[src/rtl/timer_countdown_bcd.sv]
// Packed-BCD hh:mm:ss countdown timer with one-cycle done pulse and latched alarm.
// Shares the seconds tick (ena) and BCD output format with the 12-hour up-counting clock.
module timer_countdown_bcd #(
   parameter logic [7:0] HH_MAX = 8'h99
) (
   input  logic       clk,
   input  logic       reset,
   input  logic       ena,
   input  logic       load,
   input  logic [7:0] hh_in,
   input  logic [7:0] mm_in,
   input  logic [7:0] ss_in,
   input  logic       start,
   input  logic       stop,
   input  logic       ack,
   output logic [7:0] hh,
   output logic [7:0] mm,
   output logic [7:0] ss,
   output logic       running,
   output logic       done,
   output logic       alarm,
   output logic       load_err
);

   typedef enum logic [1:0] {
      ST_IDLE    = 2'd0,
      ST_RUN     = 2'd1,
      ST_PAUSE   = 2'd2,
      ST_EXPIRED = 2'd3
   } state_t;

   state_t     state_r, state_s;
   logic [7:0] hh_r, mm_r, ss_r;
   logic [7:0] hh_s, mm_s, ss_s;
   logic       running_r, done_r, alarm_r, load_err_r;
   logic       running_s, done_s, alarm_s, load_err_s;
   logic       load_valid_s, load_accept_s, tick_s, expire_s;
   logic       count_zero_s, count_one_s;

   function automatic logic bcd_ok(input logic [7:0] v);
      return (v[7:4] <= 4'd9) && (v[3:0] <= 4'd9);
   endfunction

   // Two-digit BCD decrement; 00 wraps to the supplied value and the caller handles the borrow.
   function automatic logic [7:0] bcd_dec(input logic [7:0] v, input logic [7:0] wrap);
      logic [7:0] r;
      if (v == 8'h00) begin
         r = wrap;
      end else if (v[3:0] == 4'd0) begin
         r = {v[7:4] - 4'd1, 4'd9};
      end else begin
         r = {v[7:4], v[3:0] - 4'd1};
      end
      return r;
   endfunction

   assign load_valid_s = bcd_ok(hh_in) && bcd_ok(mm_in) && bcd_ok(ss_in) &&
                         (mm_in <= 8'h59) && (ss_in <= 8'h59) && (hh_in <= HH_MAX);
   assign count_zero_s = ({hh_r, mm_r, ss_r} == 24'h000000);
   assign count_one_s  = ({hh_r, mm_r, ss_r} == 24'h000001);

   // Next-state, count and flag logic under the load > stop > start > tick priority.
   always_comb begin
      state_s       = state_r;
      hh_s          = hh_r;
      mm_s          = mm_r;
      ss_s          = ss_r;
      done_s        = 1'b0;
      load_err_s    = 1'b0;
      load_accept_s = 1'b0;
      tick_s        = 1'b0;
      expire_s      = 1'b0;

      if (load) begin
         if (state_r == ST_RUN) begin
            load_err_s = 1'b1;
            tick_s     = ena;
         end else if (load_valid_s) begin
            hh_s          = hh_in;
            mm_s          = mm_in;
            ss_s          = ss_in;
            state_s       = ST_IDLE;
            load_accept_s = 1'b1;
         end else begin
            load_err_s = 1'b1;
         end
      end else if (stop) begin
         if (state_r == ST_RUN) begin
            state_s = ST_PAUSE;
         end else begin
            state_s = state_r;
         end
      end else if (start) begin
         if (((state_r == ST_IDLE) || (state_r == ST_PAUSE)) && !count_zero_s) begin
            state_s = ST_RUN;
         end else if (state_r == ST_RUN) begin
            tick_s = ena;
         end else begin
            state_s = state_r;
         end
      end else if (state_r == ST_RUN) begin
         tick_s = ena;
      end else begin
         tick_s = 1'b0;
      end

      // Borrow ripples ss -> mm -> hh; reaching zero from 00:00:01 is the expiry event.
      if (tick_s) begin
         if (count_one_s) begin
            ss_s     = 8'h00;
            done_s   = 1'b1;
            expire_s = 1'b1;
            state_s  = ST_EXPIRED;
         end else begin
            ss_s = bcd_dec(ss_r, 8'h59);
            if (ss_r == 8'h00) begin
               mm_s = bcd_dec(mm_r, 8'h59);
               if (mm_r == 8'h00) begin
                  hh_s = bcd_dec(hh_r, 8'h99);
               end else begin
                  hh_s = hh_r;
               end
            end else begin
               mm_s = mm_r;
            end
         end
      end else begin
         expire_s = 1'b0;
      end

      if (expire_s) begin
         alarm_s = 1'b1;
      end else if (ack || load_accept_s) begin
         alarm_s = 1'b0;
      end else begin
         alarm_s = alarm_r;
      end

      running_s = (state_s == ST_RUN);
   end

   // State, count and output flag registers with synchronous reset.
   always_ff @(posedge clk) begin
      if (reset) begin
         state_r    <= ST_IDLE;
         hh_r       <= 8'h00;
         mm_r       <= 8'h00;
         ss_r       <= 8'h00;
         running_r  <= 1'b0;
         done_r     <= 1'b0;
         alarm_r    <= 1'b0;
         load_err_r <= 1'b0;
      end else begin
         state_r    <= state_s;
         hh_r       <= hh_s;
         mm_r       <= mm_s;
         ss_r       <= ss_s;
         running_r  <= running_s;
         done_r     <= done_s;
         alarm_r    <= alarm_s;
         load_err_r <= load_err_s;
      end
   end

   assign hh       = hh_r;
   assign mm       = mm_r;
   assign ss       = ss_r;
   assign running  = running_r;
   assign done     = done_r;
   assign alarm    = alarm_r;
   assign load_err = load_err_r;

endmodule

[config.mk]
export PLATFORM = ihp-sg13g2
export DESIGN_NAME = timer_countdown_bcd
export DESIGN_NICKNAME = d
export VERILOG_FILES = /design/src/rtl/timer_countdown_bcd.sv
export SDC_FILE = /design/constraint.sdc
export NUM_CORES = 1
export LEC_CHECK = 0
export BUFFER_PORTS_ARGS = -buffer_cell sg13g2_buf_2
export CORE_MARGIN = 25
export CORE_UTILIZATION = 40
export CTS_CLUSTER_DIAMETER = 150
export CTS_CLUSTER_SIZE = 5
export DETAILED_ROUTE_END_ITERATION = 12
export GPL_TIMING_DRIVEN = 1
export PLACE_DENSITY = 0.73
export SYNTH_ARGS = -nofsm -noshare
export SYNTH_HDL_FRONTEND = slang
export SYNTH_SLANG_ARGS = --single-unit
[constraint.sdc]
create_clock -name clk -period 1.51 [get_ports clk]
set_input_delay 0.2265 -clock clk [delete_from_list [all_inputs] [get_ports clk]]
set_output_delay 0.2265 -clock clk [all_outputs]
set_load 0.1 [all_outputs]
Yosys cells after proc, flatten, opt, wreduce, memory -nomap -nowiden --
Cells that the tools add are included.
Cells by class: add/sub/neg operators 6, order comparisons 9, equality and inequality tests 10, mux-type cells 47, bitwise logic cells 1, reductions and logical operators 28
Operator list (number):
- 8-bit two-way mux | 24
- 24-bit by 1-bit == test with 1-bit output, second input constant | 1
- 4-bit <= comparator, second input constant | 6
- 24-bit zero test | 1
- 8-bit zero test | 3
- 4-bit by 1-bit subtractor with 4-bit output, second input constant | 6
- 2-bit two-way mux | 9
- 8-bit by 7-bit <= comparator with 1-bit output, second input constant | 2
- 1-bit two-way mux | 14
- 4-bit zero test | 3
- 1-bit logical AND | 9
- 8-bit <= comparator, second input constant | 1
- 4-bit by 1-bit inequality test with 1-bit output, second input constant | 2
- 2-bit nonzero test | 3
- 5-bit by 3-bit inequality test with 1-bit output, second input constant | 1
- 2-bit by 1-bit == test with 1-bit output, second input constant | 2
- 4-bit by 3-bit inequality test with 1-bit output, second input constant | 1
- 2-bit AND reduction | 2
- 4-bit AND reduction | 1
- 3-bit by 1-bit inequality test with 1-bit output, second input constant | 1
- 3-bit AND reduction | 1
- 2-bit == test, second input constant | 1
- 2-bit zero test | 1
- 1-bit logical OR | 2
- other kinds (4) | 4
Word-level totals: bits in registers 30, input port bits 31

Depth between registers and ports, before layout --
Gate-level depths: netlist (run 1).
depth in word-level cells 13, mapped depth 8, mapped depth without buffers 5

Least setup slack after synthesis (run 1) --
Ideal clock, no wire load.
path kind flip-flop to flip-flop, start point register ss_r[4] (netlist: ss[4]), end point register hh_r[7] (netlist: hh[7]), library setup time 0.121 ns, arrival 1.417 ns, required time 1.389 ns, setup slack -0.028 ns, stages on the path, launching flop included 6, clock period less this slack 1.538 ns, cell sequence dfrbpq_1 -> or4_1 -> nor4_2 -> a21o_2 -> nor4_1 -> or3_1
On the way: word-level cells in the longest chain between the ends 9
RTL lines:
- start, declared | line 33 | logic [7:0] hh_r, mm_r, ss_r;
- start signal, assigned | line 157 | ss_r <= ss_s;
- 24-bit zero test | line 59 | assign count_zero_s = ({hh_r, mm_r, ss_r} == 24'h000000);
- 1-bit zero test | line 94 | if (((state_r == ST_IDLE) || (state_r == ST_PAUSE)) && !count_zero_s) begin
- 1-bit logical AND | line 94
- 1-bit two-way mux | line 94
- 1-bit two-way mux | line 93 | end else if (start) begin
- 1-bit two-way mux | line 87 | end else if (stop) begin
- 1-bit two-way mux | line 74 | if (load) begin
- 5-bit by 3-bit inequality test with 1-bit output (no line) / 4-bit by 3-bit inequality test with 1-bit output (equally long branches)
- 2-bit AND reduction (no line)
- end signal, assigned | line 155 | hh_r <= hh_s;
- end, declared | line 33
Parallel ways exist; a longest one is shown, timed or not. A chain may end at the register's enable or synchronous reset.

Worst setup path after layout (run 1) --
start point register state_r[0], end point register hh_r[7] (netlist: hh[7])
On the way: word-level cells in the longest chain between the ends 9
RTL lines:
- start, declared | line 32 | state_t state_r, state_s;
- start signal, assigned | line 154 | state_r <= state_s;
- 2-bit == test / 2-bit zero test (equally long branches) | line 94
- 1-bit logical OR | line 94
- 1-bit logical AND | line 94
- 1-bit two-way mux | line 94
- 1-bit two-way mux | line 93
- 1-bit two-way mux | line 87
- 1-bit two-way mux | line 74
- 5-bit by 3-bit inequality test with 1-bit output (no line) / 4-bit by 3-bit inequality test with 1-bit output (equally long branches)
- 2-bit AND reduction (no line)
Parallel ways exist; a longest one is shown, timed or not.

==> results of run 1 <==
[Yosys cell counts]
cell	number	area (um^2)
dfrbpq_1	30	1470
o21ai_1	26	236
nand3_1	17	154
a21oi_1	15	136
nor2_1	15	109
inv_1	14	76.2
nand2_1	14	102
nor3_1	14	127
a22oi_1	11	119
nand4_1	11	120
buf_1	10	72.6
a221oi_1	9	131
nand2b_1	8	72.6
a21o_1	7	88.9
nor4_1	6	65.3
and2_1	5	45.4
nor4_2	5	109
or4_1	5	72.6
nand3b_1	4	50.8
or2_1	4	36.3
xnor2_1	4	58.1
and3_1	3	38.1
and4_1	3	43.5
buf_2	3	27.2
mux2_1	3	54.4
nor2b_1	3	27.2
a21o_2	1	14.5
nand2b_2	1	14.5
nor2b_2	1	12.7
or3_1	1	12.7
tiehi	1	7.26
xor2_1	1	14.5
[routing by layer]
metal | vias up | track usage (%)
Metal2 | 1038 | 15.6
Metal1 | 1188 | -
Metal3 | 105 | 9.38
Metal5 | - | 0
Metal4 | 0 | 0.214
[report_power, final]
| group | internal [mW] | total, mW | switching [mW] |
|---|---|---|---|
| clock | 0.259 | 0.469 | 0.210 |
| sequential | 1.10 | 1.11 | 0.0119 |
| combinational | 0.0919 | 0.255 | 0.163 |
[sequential cells by signal, summed over array words and instances, names as in the netlist]
signal    flops
alarm         1
load_err      1
ss            8
done          1
state_r       2
mm            8
running       1
hh            8
[logic make-up (layout without fill, tap and decap cells)]
logic type	count (synthesis)	in the layout	synth area share [%]
AO/OA/AOI/OAI	69	69	19.5
XOR/XNOR	5	5	1.95
buffers and inverters	27	123	4.73
flip-flops	30	30	39.5
multiplexers	3	3	1.46
other	1	30	0.195
AND/OR/NAND/NOR	120	120	32.6
[area by class of cell]
class	instances	area, um^2	area share, %
clock buffer	14	167	3.48
clock inverter	2	10.9	0.227
inverter	14	76.2	1.59
multi-input combinational	197	2060	43.1
sequential	30	1480	30.8
tie	30	218	4.54
timing repair buffer	93	784	16.3
[final timing paths]
| path | startpoint | to | cells past startpoint |
|---|---|---|---|
| setup / recovery | state_r[0]$_SDFF_PP0_ | hh[7]$_SDFFE_PP0P_ | 6 |
| hold / removal | load | load_err$_SDFF_PP0_ | 2 |
| hold reg to reg | mm[7]$_SDFFE_PP0P_ | mm[7]$_SDFFE_PP0P_ | 2 |
| setup reg to reg | state_r[0]$_SDFF_PP0_ | hh[7]$_SDFFE_PP0P_ | 6 |
[per-stage QoR]
step                      total power [mW]  cells  hold slack [ns]  TNS (ns)  setup slack [ns]
final                                 1.83    380            0.200         0             0.158
after global routing                  1.90    380            0.187         0            0.0232
after CTS                             1.84    379            0.193         0            0.0819
after detailed placement              1.37    363            0.296         0            0.0810
after global placement                1.37    363            0.291         0            0.0601
after floorplan                       1.28    284            0.317  -0.00342          -0.00342
[worst max-delay path, delay by kind of cell (launching register included)]
kind                   cells  cell delay, ns
AND/OR/NAND/NOR            5            0.79
buffers and inverters      1            0.19
flip-flops                 1            0.23
==> impl_metrics.json, run 1 <==
{
  "outcome": "finished clean",
  "final_nets": 406,
  "routed-wl-metal3_mm": 4.11,
  "post_cts.repair.setup_buffers": 0,
  "final_common_cell": "buf_2",
  "place_area_um2": 4610,
  "synth_cell_types": 32,
  "seq_area_frac_synth_pct": 39.5,
  "clock_latency_ns": 0.23,
  "tightest_slew_ns": 0.307,
  "place.gp.congestion": 0.513,
  "drt_iter0_drc": 163,
  "powerDensity_nw_per_um2": 382,
  "crit_path_top_delay_cell": "dfrbpq_1",
  "antenna_found_initial": 0,
  "slew_headroom_pct": 87.8,
  "design_area_um2": 4800,
  "drt-metal2-wl_mm": 4.81,
  "critPathCaptureType": "flip-flop",
  "layout_min_cycle_time_ns": 1.35,
  "start_util_pct": 41.2,
  "io_buffers": 58,
  "drive_above_1_share_pct": 21.1,
  "core_um2": 9030,
  "grt_max_degree": 9,
  "die_w_um": 146,
  "antenna_cells": 0,
  "cp_max_fo": 8,
  "top_layer_used": "Metal4",
  "max_freq_mhz": 740,
  "setup_violations": 0,
  "fin_skew_ns": 0.0143,
  "cts.repair.resized": 0,
  "htree_levels": 3,
  "route.detailed.vias_per_inst": 6.13,
  "ios": 59,
  "slew_violations": 0,
  "via_count": 2331,
  "cts.clk_slew.worst_paths_ns": 0.04,
  "hold_buffers": 0,
  "track_usage_pct": 6.10,
  "critPathLaunchType": "flip-flop",
  "hold_class": "input port to flip-flop",
  "drc": 0,
  "wire_per_inst_um": 25.3,
  "cp.arrival_ns": 1.46,
  "r2r_setup_slack_ns": 0.16,
  "ys_seq_elements": 30,
  "postRouteAntennaNets": 0,
  "die_area_um2": 21400,
  "required_ns": 1.61,
  "numCtsBuffers": 9,
  "cts_tree": "built",
  "dr.pass1.iters": 4,
  "crit_path_max_incr_delay_ns": 0.23,
  "hold_viol_final": 0,
  "grt_pass1_wl_mm": 14.6,
  "fp.dieH_um": 146,
  "drv_fanout": 0,
  "dp_hpwl_mm": 7.93,
  "grt_pass1_vias": 2286,
  "routed_wl_mm": 9.60,
  "final.period_utilization_pct": 89.5,
  "gr-total-overflow": 0,
  "post-route-util_pct": 53.1,
  "tap_cells": 0,
  "n_fill_cell": 549,
  "clock_path_buffers": 2,
  "ir_worst_vdd_mv": 4.20,
  "rows": 25,
  "rsz0062_at_grt": "no",
  "yosys_warnings": 1,
  "cap_viol_max_count": 0,
  "cp_cell_sequence": "nand3b_1 > nor4_2 > buf_1 > nand2b_2 > and4_1 > or3_1",
  "cts_root_buf": "buf_4",
  "syn_to_final_growth_pct": 29.0,
  "cts_sinks": 30,
  "final_cell_mix": "buf_2, buf_1, tiehi",
  "synth_cells": 255,
  "wl_metal4_um": 682,
  "synth.cell_area_um2": 3720,
  "synth.avg_cell_area_um2": 14.6,
  "p_leak_nw": 282,
  "path_class": "flip-flop to flip-flop"
}
Power figures use the tool's default switching activity.
==> run 2, diff against run 1 <==
CORE_UTILIZATION = 31   (was 40)
PLACE_DENSITY = 0.61   (was 0.73)
==> run 2 against run 1 <==
Register-to-register slack lost 0.09 ns; count of clock-buffer cells in the layout is the same; die area grew 19%; power grew 0.11%; cell count grew 0.53%; clock skew shrank 0.0097 ns; critical path depth is the same; combinational power grew 3%; sequential share of layout area shrank 0.30 points; routed wire length grew 4.6%; clock power shrank 0.9%; worst setup slack lost 0.086 ns; critical path type unchanged; largest cell class unchanged; largest power group unchanged.
==> impl_metrics.json, run 2 (synthesis gave the netlist of run 1 again) <==
{
  "wire_per_inst_um": 26.3,
  "rsz0062_at_grt": "no",
  "critPathCaptureType": "flip-flop",
  "track_usage_pct": 5.36,
  "hold_viol_final": 0,
  "start_util_pct": 32.2,
  "route.detailed.vias_per_inst": 6.03,
  "ir_worst_vdd_mv": 4.02,
  "powerDensity_nw_per_um2": 379,
  "p_sw_mw": 0.385,
  "power_frac_comb_pct": 14.3,
  "power_mw": 1.83,
  "cap_viol_max_count": 0,
  "place.gp.congestion": 0.535,
  "cts_sinks": 30,
  "post_cts.repair.setup_buffers": 0,
  "critPathLaunchType": "flip-flop",
  "die_area_um2": 25400,
  "dr.pass1.iters": 4,
  "ios": 59,
  "path_class": "flip-flop to flip-flop",
  "postRouteAntennaNets": 0,
  "rows": 28,
  "required_ns": 1.59,
  "routed_wl_mm": 10.0,
  "htree_levels": 3,
  "clock_latency_ns": 0.23,
  "p_seq_share_pct": 60.4,
  "final_nets": 408,
  "grt_pass1_vias": 2318,
  "io_buffers": 58,
  "fin_skew_ns": 0.00463,
  "drv_fanout": 0,
  "via_count": 2303,
  "antenna_cells": 0,
  "grt_pass1_wl_mm": 15.4,
  "drc": 0,
  "cp_max_fo": 7,
  "gr-total-overflow": 0,
  "hold_buffers": 0,
  "p_leak_nw": 432,
  "internal_power_mw": 1.45,
  "tightest_slew_ns": 0.421,
  "layout_min_cycle_time_ns": 1.44,
  "cts_tree": "built",
  "core_um2": 11500,
  "cts.repair.resized": 0,
  "fp.dieH_um": 160,
  "cts_root_buf": "buf_4",
  "final_common_cell": "buf_2",
  "cp.arrival_ns": 1.52,
  "syn_to_final_growth_pct": 30.3,
  "p_clk_share_pct": 25.3,
  "outcome": "finished clean",
  "dp_hpwl_mm": 8.38,
  "tap_cells": 0,
  "slew_headroom_pct": 83.2,
  "drt_iter0_drc": 159,
  "swShare_pct": 21.0,
  "max_freq_mhz": 696,
  "cts.clk_slew.worst_paths_ns": 0.04,
  "die_w_um": 160,
  "numCtsBuffers": 9,
  "worst_hold_slack_ns": 0.196,
  "final.period_utilization_pct": 95.2,
  "slew_violations": 0,
  "drive_above_1_share_pct": 22.5,
  "antenna_found_initial": 0,
  "setup_violations": 0,
  "grt_max_degree": 9,
  "final_cell_mix": "buf_2, buf_1, tiehi",
  "clock_path_buffers": 2,
  "hold_class": "input port to flip-flop"
}
-- run 2: worst max-delay path: stages, from the launching register on --
cell	delay (ns)
dfrbpq_1	0.24
nand3b_1	0.25
buf_1	0.15
or2_1	0.19
or2_1	0.14
a21o_1	0.16
a221oi_1	0.17
-- run 2: power groups by stage --
stage                     Sequential [mW]  Combinational [mW]  Clock [mW]
after global placement               1.12               0.259           0
after CTS                            1.11               0.261       0.482
after global routing                 1.11               0.286       0.526
final                                1.11               0.262       0.465
after detailed placement             1.12               0.260           0
after floorplan                      1.17               0.115           0
-- run 2: worst paths after layout --
| kind | startpoint | to | slack, ns | cells after the start |
|---|---|---|---|---|
| max | state_r[0]$_SDFF_PP0_ | mm[4]$_SDFFE_PP0P_ | 0.07 | 6 |
| min | reset | state_r[1]$_SDFF_PP0_ | 0.20 | 2 |
| max reg2reg | state_r[0]$_SDFF_PP0_ | mm[4]$_SDFFE_PP0P_ | 0.07 | 6 |
| min reg2reg | mm[7]$_SDFFE_PP0P_ | mm[7]$_SDFFE_PP0P_ | 0.31 | 2 |
-- run 2: metrics by stage --
step / setup slack [ns] / setup TNS, ns / std cells / instance area [um^2] / utilization (%)
detailed placement: 0.0373 / 0 / 366 / 4660 / 40.4
global route: 0.00444 / 0 / 382 / 4840 / 42.0
floorplan: -0.00342 / -0.00342 / 284 / 3930 / -
CTS: 0.115 / 0 / 382 / 4840 / 42.0
finish: 0.0722 / 0 / 382 / 4840 / 42.0
global placement: 0.0916 / 0 / 366 / 4660 / 40.4
-- run 2: cell type report --
cell class,instances,area [um^2]
Clock buffer,14,167
Clock inverter,2,10.9
Fill cell,764,6690
Inverter,14,76.2
Multi-Input combinational cell,197,2070
Sequential cell,30,1480
Tie cell,30,218
Timing Repair Buffer,95,827
-- run 2: layer usage --
layer   vias to the layer above  global-route usage [%]  wire length [um]
Metal5                        -                       0                 0
Metal4                        0                   0.157               281
Metal3                       60                    8.86              4740
Metal2                     1053                    12.9              5020
Metal1                     1190                       -                 -
